File: src/rtl/out_sig_pkg.sv
// Shared definitions for the output-signature MISR: default signature
// parameters, the run-state encoding and the fold chunk-count helper.
package out_sig_pkg;

  localparam int          SIG_W = 32;
  localparam logic [31:0] POLY  = 32'h04C11DB7;
  localparam logic [31:0] SEED  = 32'hFFFFFFFF;

  typedef enum logic [1:0] {
    IDLE,
    RUN,
    DONE
  } state_e;

  // Number of sig_w-wide chunks needed to cover an in_w-bit sample.
  function automatic int fold_width(input int in_w, input int sig_w = SIG_W);
    return (in_w + sig_w - 1) / sig_w;
  endfunction

endpackage

File: src/rtl/misr_fold.sv
// Combinational MISR step: XOR-folds a zero-padded sample into one
// signature-wide word and merges it into the shifted signature.
module misr_fold #(
  parameter int               IN_W  = 161,
  parameter int               SIG_W = out_sig_pkg::SIG_W,
  parameter logic [SIG_W-1:0] POLY  = out_sig_pkg::POLY
) (
  input  logic [IN_W-1:0]  sample_data_i,
  input  logic [SIG_W-1:0] sig_i,
  output logic [SIG_W-1:0] sig_next_o
);
  import out_sig_pkg::*;

  localparam int N_CHUNK = fold_width(IN_W, SIG_W);
  localparam int PAD_W   = N_CHUNK * SIG_W;

  logic [PAD_W-1:0] padded;
  logic [SIG_W-1:0] fold;

  // Fold all chunks of the padded sample, then apply one LFSR shift plus feedback.
  always_comb begin
    // NOTE: every output of this block is given a default first so no path leaves it unassigned (no latch).
    padded             = '0;
    padded[IN_W-1:0]   = sample_data_i;
    fold               = '0;
    for (int c = 0; c < N_CHUNK; c++) begin
      fold = fold ^ padded[c*SIG_W +: SIG_W];
    end
    sig_next_o = {sig_i[SIG_W-2:0], 1'b0}
               ^ (sig_i[SIG_W-1] ? POLY : '0)
               ^ fold;
  end

endmodule

File: src/rtl/out_signature_misr.sv
// Output-signature compactor: folds a programmed number of DUT output samples
// into a MISR and offers the final signature over a valid/ready handshake.
// Optional golden-signature comparator enabled by OUT_SIGNATURE_MISR_GOLDEN_EN.
module out_signature_misr #(
  parameter int               IN_W  = 161,
  parameter int               SIG_W = out_sig_pkg::SIG_W,
  parameter logic [SIG_W-1:0] POLY  = out_sig_pkg::POLY,
  parameter logic [SIG_W-1:0] SEED  = out_sig_pkg::SEED,
  parameter int               CNT_W = 16
) (
  input  logic             clock_0,
  input  logic             reset,
  input  logic             start,
  input  logic [CNT_W-1:0] sample_count,
  input  logic             sample_valid,
  input  logic [IN_W-1:0]  sample_data,
  output logic             busy,
  output logic             sig_valid,
  input  logic             sig_ready,
  output logic [SIG_W-1:0] signature,
`ifdef OUT_SIGNATURE_MISR_GOLDEN_EN
  input  logic [SIG_W-1:0] golden,
  output logic             mismatch,
`endif
  output logic [CNT_W-1:0] accepted
);
  import out_sig_pkg::*;

  state_e           state_q, state_d;
  logic [SIG_W-1:0] sig_q, sig_d, sig_step;
  logic [CNT_W-1:0] rem_q, rem_d;
  logic [CNT_W-1:0] acc_q, acc_d;
  logic             busy_q, sig_valid_q;
  logic             load;

  misr_fold #(
    .IN_W  (IN_W),
    .SIG_W (SIG_W),
    .POLY  (POLY)
  ) u_fold (
    .sample_data_i (sample_data),
    .sig_i         (sig_q),
    .sig_next_o    (sig_step)
  );

  // Next-state logic: run control, sample folding, counters and restart.
  always_comb begin
    state_d = state_q;
    sig_d   = sig_q;
    rem_d   = rem_q;
    acc_d   = acc_q;
    load    = 1'b0;
    unique case (state_q)
      IDLE: begin
        if (start) load = 1'b1;
      end
      RUN: begin
        if (sample_valid) begin
          sig_d = sig_step;
          rem_d = rem_q - 1'b1;
          if (acc_q != '1) acc_d = acc_q + 1'b1;
          if (rem_q == CNT_W'(1)) state_d = DONE;
        end
      end
      DONE: begin
        // A start here either restarts after a completed handshake or
        // discards an unread signature; both reload the run.
        if (start)          load    = 1'b1;
        else if (sig_ready) state_d = IDLE;
      end
      default: state_d = IDLE;
    endcase
    if (load) begin
      sig_d   = SEED;
      rem_d   = sample_count;
      acc_d   = '0;
      state_d = (sample_count == '0) ? DONE : RUN;
    end
  end

  // State and output registers; outputs are decoded from the next state so they are flops.
  always_ff @(posedge clock_0 or posedge reset) begin
    // NOTE: sequential state uses non-blocking assignments so all flops update together.
    if (reset) begin
      state_q     <= IDLE;
      sig_q       <= '0;
      rem_q       <= '0;
      acc_q       <= '0;
      busy_q      <= 1'b0;
      sig_valid_q <= 1'b0;
    end else begin
      state_q     <= state_d;
      sig_q       <= sig_d;
      rem_q       <= rem_d;
      acc_q       <= acc_d;
      busy_q      <= (state_d == RUN);
      sig_valid_q <= (state_d == DONE);
    end
  end

`ifdef OUT_SIGNATURE_MISR_GOLDEN_EN
  logic mismatch_q;
  logic done_entry;

  assign done_entry = (state_d == DONE) && ((state_q != DONE) || load);

  // Compare against golden when DONE is entered; hold in DONE, clear on leaving.
  always_ff @(posedge clock_0 or posedge reset) begin
    if (reset)               mismatch_q <= 1'b0;
    else if (done_entry)     mismatch_q <= (sig_d != golden);
    else if (state_d != DONE) mismatch_q <= 1'b0;
  end

  assign mismatch = mismatch_q;
`endif

  assign busy      = busy_q;
  assign sig_valid = sig_valid_q;
  assign signature = sig_q;
  assign accepted  = acc_q;

endmodule

File: config.mk
export PLATFORM = asap7
export DESIGN_NAME = out_signature_misr
export DESIGN_NICKNAME = d
export VERILOG_FILES = /design/src/rtl/out_sig_pkg.sv /design/src/rtl/misr_fold.sv /design/src/rtl/out_signature_misr.sv
export SDC_FILE = /design/constraint.sdc
export NUM_CORES = 1
export LEC_CHECK = 0
export ABC_AREA = 1
export BUFFER_PORTS_ARGS = -buffer_cell BUFx4_ASAP7_75t_R
export CAP_MARGIN = 20
export CORE_AREA = 1 1 12.8 21.7
export CORNER = BC
export CTS_BUF_LIST = BUFx8_ASAP7_75t_R
export DETAILED_ROUTE_END_ITERATION = 12
export DIE_AREA = 0 0 13.8 22.7
export GPL_ROUTABILITY_DRIVEN = 0
export SYNTH_ARGS = -nofsm -noshare
export SYNTH_HDL_FRONTEND = slang
export SYNTH_HIERARCHICAL = 1
export SYNTH_MINIMUM_KEEP_SIZE = 0
export SYNTH_SLANG_ARGS = --single-unit
File: constraint.sdc
# times in ps, capacitances in fF
create_clock -name clock_0 -period 196 [get_ports clock_0]
set_input_delay 39.2 -clock clock_0 [delete_from_list [all_inputs] [get_ports clock_0]]
set_output_delay 39.2 -clock clock_0 [all_outputs]
set_load 3 [all_outputs]
==> After elaboration in Yosys (flattened, before gate mapping) <==
Cells that the tools add are included.
{ "op_classes": {"n_eq_ne": 6, "n_reduce_logical": 8, "mux": 20, "bitwise": 7, "n_addsub": 2} }
{ "ops": {"columns": ["op", "n"], "rows": [
  ["bitwise XOR 32 bit", 6],
  ["two-way mux 16 bit", 7],
  ["two-way mux 32 bit", 3],
  ["bitwise XOR 32 x 1 -> 32 bit", 1],
  ["two-way mux 27 bit", 1],
  ["adder 16 x 1 -> 16 bit, second input constant", 1],
  ["equality test 16 x 1 -> 1 bit, second input constant", 1],
  ["logical NOT 16 bit", 1],
  ["!= test 16 bit, second input constant", 1],
  ["subtractor 16 x 1 -> 16 bit, second input constant", 1],
  ["two-way mux 2 bit", 6],
  ["case mux 2 bit (3 select lines)", 1],
  ["nonzero test 2 bit", 3],
  ["equality test 2 x 1 -> 1 bit, second input constant", 2],
  ["equality test 2 bit, second input constant", 2],
  ["AND reduction 3 bit", 1],
  ["logical NOT 2 bit", 1],
  ["two-way mux 1 bit", 2],
  ["AND reduction 2 bit", 1],
  ["OR reduction 2 bit", 1]
]} }
{ "totals": {"reg_bits": 68, "in_bits": 182, "out_inout_bits": 50, "word_cells": 49} }

==> Depth between registers and ports, before layout <==
{ "depth": {"ltp_word": 9, "mapped_depth": 9, "mapped_depth_nobuf": 8} }

==> Hierarchy <==
The synthesis kept the hierarchy.
{ "modules_own_cells": {"columns": ["module", "seq_area_each_um2", "area_per_inst_um2", "cells_each", "instances"], "rows": [
  ["out_signature_misr", 25.019, 54.646, 380, 1],
  ["misr_fold", 0.000, 28.562, 175, 1]
]} }

==> Worst setup path after synthesis <==
No wires, ideal clock.
{ "synth_timing": {"path_type": "register -> register", "from": "reg acc_q[0] (netlist: accepted[0])", "to": "reg acc_q[15] (netlist: accepted[15])", "path_buffers": 0, "t_arrival_ps": 193.5, "path_slack_ps": -12.9, "stages_incl_launch_ff": 9, "t_required_ps": 180.6, "setup_time_ps": 15.4, "period_less_slack_ps": 208.9, "path_cell_list": "DFFASRHQNx1 > NOR2x2 > NAND2x2 > NOR2x2 > NAND2x2 > OAI21x1 > INVx2 > NAND2x1 > OAI21x1"} }
{ "synth_via": {"elab_chain_len": 5, "word_cells_on_any_way": 8, "classes_between": "1 x add/sub; 1 x eq/ne; 4 x mux; 2 x reduce/logical"} }
{ "synth_rtl": {"columns": ["item", "line_no", "rtl"], "rows": [
  ["start, declared", "out_signature_misr.sv:32", "logic [CNT_W-1:0] acc_q, acc_d;"],
  ["start signal, assigned", "out_signature_misr.sv:88", "acc_q <= '0;"],
  ["start signal, assigned", "out_signature_misr.sv:95", "acc_q <= acc_d;"],
  ["adder 16 x 1 -> 16 bit", "out_signature_misr.sv:61", "if (acc_q != '1) acc_d = acc_q + 1'b1;"],
  ["two-way mux 16 bit", "out_signature_misr.sv:61", null],
  ["two-way mux 16 bit", "out_signature_misr.sv:58", "if (sample_valid) begin"],
  ["two-way mux 16 bit", "out_signature_misr.sv:53", "unique case (state_q)"],
  ["two-way mux 16 bit", "out_signature_misr.sv:73", "if (load) begin"]
]} }
Several ways; a longest one is shown, not always the timed one. The select of a mux whose other input is x is not followed.
A chain may end at the register's enable or synchronous reset.

==> Worst setup path after layout <==
{ "layout_timing": {"from": "reg state_q[0]", "to": "reg acc_q[2] (netlist: accepted[2])"} }
{ "layout_via": {"elab_chain_len": 5, "word_cells_on_any_way": 10, "classes_between": "2 x eq/ne; 2 x mux; 6 x reduce/logical"} }
{ "layout_rtl": {"columns": ["item", "line_no", "rtl"], "rows": [
  ["start, declared", "out_signature_misr.sv:29", "state_e state_q, state_d;"],
  ["start signal, assigned", "out_signature_misr.sv:92", "state_q <= state_d;"],
  ["equality test 2 bit / logical NOT 2 bit (equally long branches)", "out_signature_misr.sv:53", null],
  ["OR reduction 2 bit (no line)", null, null],
  ["two-way mux 1 bit", null, null],
  ["nonzero test 2 bit (no line)", null, null],
  ["AND reduction 3 bit (no line)", null, null]
]} }
Several ways; a longest one is shown, not always the timed one.

==> metrics.yaml <==
outcome: "finished, final reports clean"
cp_cell_sequence: "NAND2x1 -> AND2x2 -> NAND3x1 -> OAI21x1 -> INVx2 -> AND2x2 -> NOR2x1"
ys.flop_type: "DFFASRHQNx1"
crit_path_start: "state_q[0]"
p_per_area_nw_per_um2: 35900
numCtsBuffers: 9
synthTopCellsByArea: "DFFASRHQNx1, XOR2x2, XOR2x1"
cts_buffer_depth: 2
finClkSkew_ps: 2.50
cp.depth: 7
seq_area_um2: 25.0
hpwl_um: 1700
ant_nets: 0
critPathKind: "flop to flop"
path_clk_slew_ps: 11
min_path_type: "input pin to async pin"
wl_per_cell_um: 1.87
firstDrtPassIters: 4
synth_cells: 555
fp-row-count: 76
synth_top_area_share_pct: 30.1
rr_worst_depth: 7
port-buffer-count: 231
cp-end-kind: "flop"
switching_share_pct: 35.7
final_nets: 1071
tightestPinTransition_ps: 89.4
syn-mean-instance-area_um2: 0.150
post-route-period-util_pct: 95.9
multiInputGateArea_um2: 53.5
drt-total-wl_um: 1960
pwr-share-clk_pct: 11.0
p_int_uw: 2760
fill_cells: 1242
slowest_stage: "DFFASRHQNx1"
fp.coreArea_um2: 242
critPathArrivalTime_ps: 215
max_stage_delay_ps: 51
setup_violations: 0
antenna_cells: 0
die-area_um2: 313
route.detailed.drc: 0
drtIter0Drc: 74
grt_pass1_vias: 6210
netlist_area_um2: 83.2
yosysSeqAreaShare_pct: 30.1
max_freq_mhz: 5320
fin_crit_ps: 188
cts_max_level: 3
reg2reg_to: "accepted[2]"
grt-ovfl-total: 0
dieHeight_um: 22.7
clockRootBuffer: "BUFx8"
slew-limit-headroom_pct: 72.1
synth_area_leader_cell: "DFFASRHQNx1"
async_reset_ff_share_pct: 100
startpoint_type: "flop"
r2r_start: "state_q[0]"
crit_top_cell: "AND2x2"
ys_warn_count: 33
seq_power_share_pct: 22.1
cts_tree: "built"
pin_count: 232
grt_max_degree: 36
fin_util_pct: 49.4
leakagePower_uw: 0.0770
grt_pass1_wl_um: 3110
start_util_pct: 34.4
yosysUniqueCellTypes: 32
worstSkewPairLatency_ps: 41
hold_viol: 0
die_w_um: 13.8
viasPerCell: 5.65
cp_max_fo: 6
ys_seq_elements: 66
clock_sinks: 66
critPathTopFamily: "simple AND/OR/NAND/NOR gates"
max_cap_violations: 0
r2r_slack_ps: 8
track_usage_pct: 7.96
fin_tns_setup_ps: 0
vias: 5906
ir_worst_vdd_uv: 6650
p_sw_uw: 1530
drive_above_1_share_pct: 56.7
cp_num_buf_inv: 1
combPwrFrac_pct: 67.0
synthToLayoutAreaGrowth_pct: 43.3
slew_violations: 0
crit_end: "accepted[2]"
rsz0062_at_grt: "no"
crit_required_ps: 223
-- Yosys cell counts (2+ instances only) --
master / number
AND2x2: 6
AND3x1: 12
AO21x1: 12
AO221x1: 3
AO32x1: 2
AOI21x1: 12
AOI22x1: 4
BUFx12f: 2
BUFx2: 13
DFFASRHQNx1: 66
INVx1: 71
INVx2: 2
NAND2x1: 43
NAND2x2: 3
NAND3x1: 3
NOR2x1: 28
NOR2x2: 2
NOR3x1: 4
OA211x2: 2
OA21x2: 12
OA22x2: 32
OAI21x1: 25
OR3x1: 2
OR4x1: 6
XNOR2x2: 2
XOR2x1: 27
XOR2x2: 154
-- metrics by stage --
step	cell area (um^2)	cells	power (uW)	hold WS (ps)	worst slack [ps]
final	119	1046	4280	15.3	7.97
after global routing	119	1046	4450	13.9	0.923
after CTS	119	1046	4330	15.3	1.01
after detailed placement	117	1030	3850	50.5	3.71
after global placement	117	1030	3840	50.3	6.23
after floorplan	86.2	620	3160	39.6	-6.14
-- power by group through the flow --
stage                     sequential (uW)  combinational (uW)  clock, uW
after floorplan                       964                2190          0
after global placement                955                2880          0
after detailed placement              957                2890          0
after CTS                             947                2900        479
after global routing                  958                3000        496
final                                 945                2870        469
-- cell families (layout without fill, tap and decap cells) --
group | count (synthesis) | in the layout | synth area share (%)
XOR/XNOR | 183 | 183 | 35.7
AND/OR/NAND/NOR | 111 | 111 | 12.8
buffers and inverters | 89 | 363 | 5.82
flip-flops | 66 | 66 | 30.1
other | 1 | 66 | 0.0526
AO/OA/AOI/OAI | 105 | 105 | 15.5
-- repair_timing --
action / in CTS / in global routing
gates resized for setup: 0 / 1
hold buffers: 0 / 0
endpoints found under the hold margin: 0 / 0
setup buffers: 0 / 0
setup endpoints to repair: 0 / 8
-- flip-flops by register name, indices dropped and copies added (netlist names) --
register / cells
rem_q: 16
accepted: 16
state_q: 1
sig_valid: 1
signature: 32
-- layer usage --
metal / share of wire [%] / GRT usage, % / wire [um] / vias to the layer above
M5: 5.8 / 3.16 / 114 / 0
M6: 0 / 0 / 0 / 0
M7: 0 / 0 / 0 / -
M3: 54 / 17.8 / 1060 / 362
M2: 29 / 13.3 / 560 / 3105
M1: - / - / - / 2329
M4: 12 / 4.63 / 229 / 110
-- cell type report --
cell class / count / share of cell area [%]
multi-input combinational: 399 / 44.9
timing repair buffer: 274 / 23.4
sequential: 66 / 21.0
tap: 152 / 3.72
inverter: 73 / 2.71
tie: 66 / 2.42
clock buffer: 12 / 1.76
clock inverter: 4 / 0.171
-- worst min-delay path by stage --
stage	depth (start not counted)	to	from
2_1_floorplan	1	accepted[3]	accepted[3]
3_3_place_gp	2	accepted[3]	accepted[3]
3_5_place_dp	2	accepted[3]	accepted[3]
4_1_cts	2	signature[10]	reset
5_1_grt	2	signature[10]	reset
6_report	2	signature[10]	reset
-- cells in the final DEF (no fill, tap or decap), drive strengths merged --
master     instances
AND4               1
AO32               2
NAND2             46
OR4                6
AOI211             1
AO221              3
OA21              12
AND3              12
AND5               1
TIEHI             66
AOI22              4
INV               77
AOI21             12
AO21              12
NAND3              3
NOR3               4
XNOR2              2
OAI21             25
OA22              32
DFFASRHQN         66
XOR2             181
AND2               6
BUF              286
OA211              2
NOR2              30
OR3                2
(Power assumes the default switching activity.)
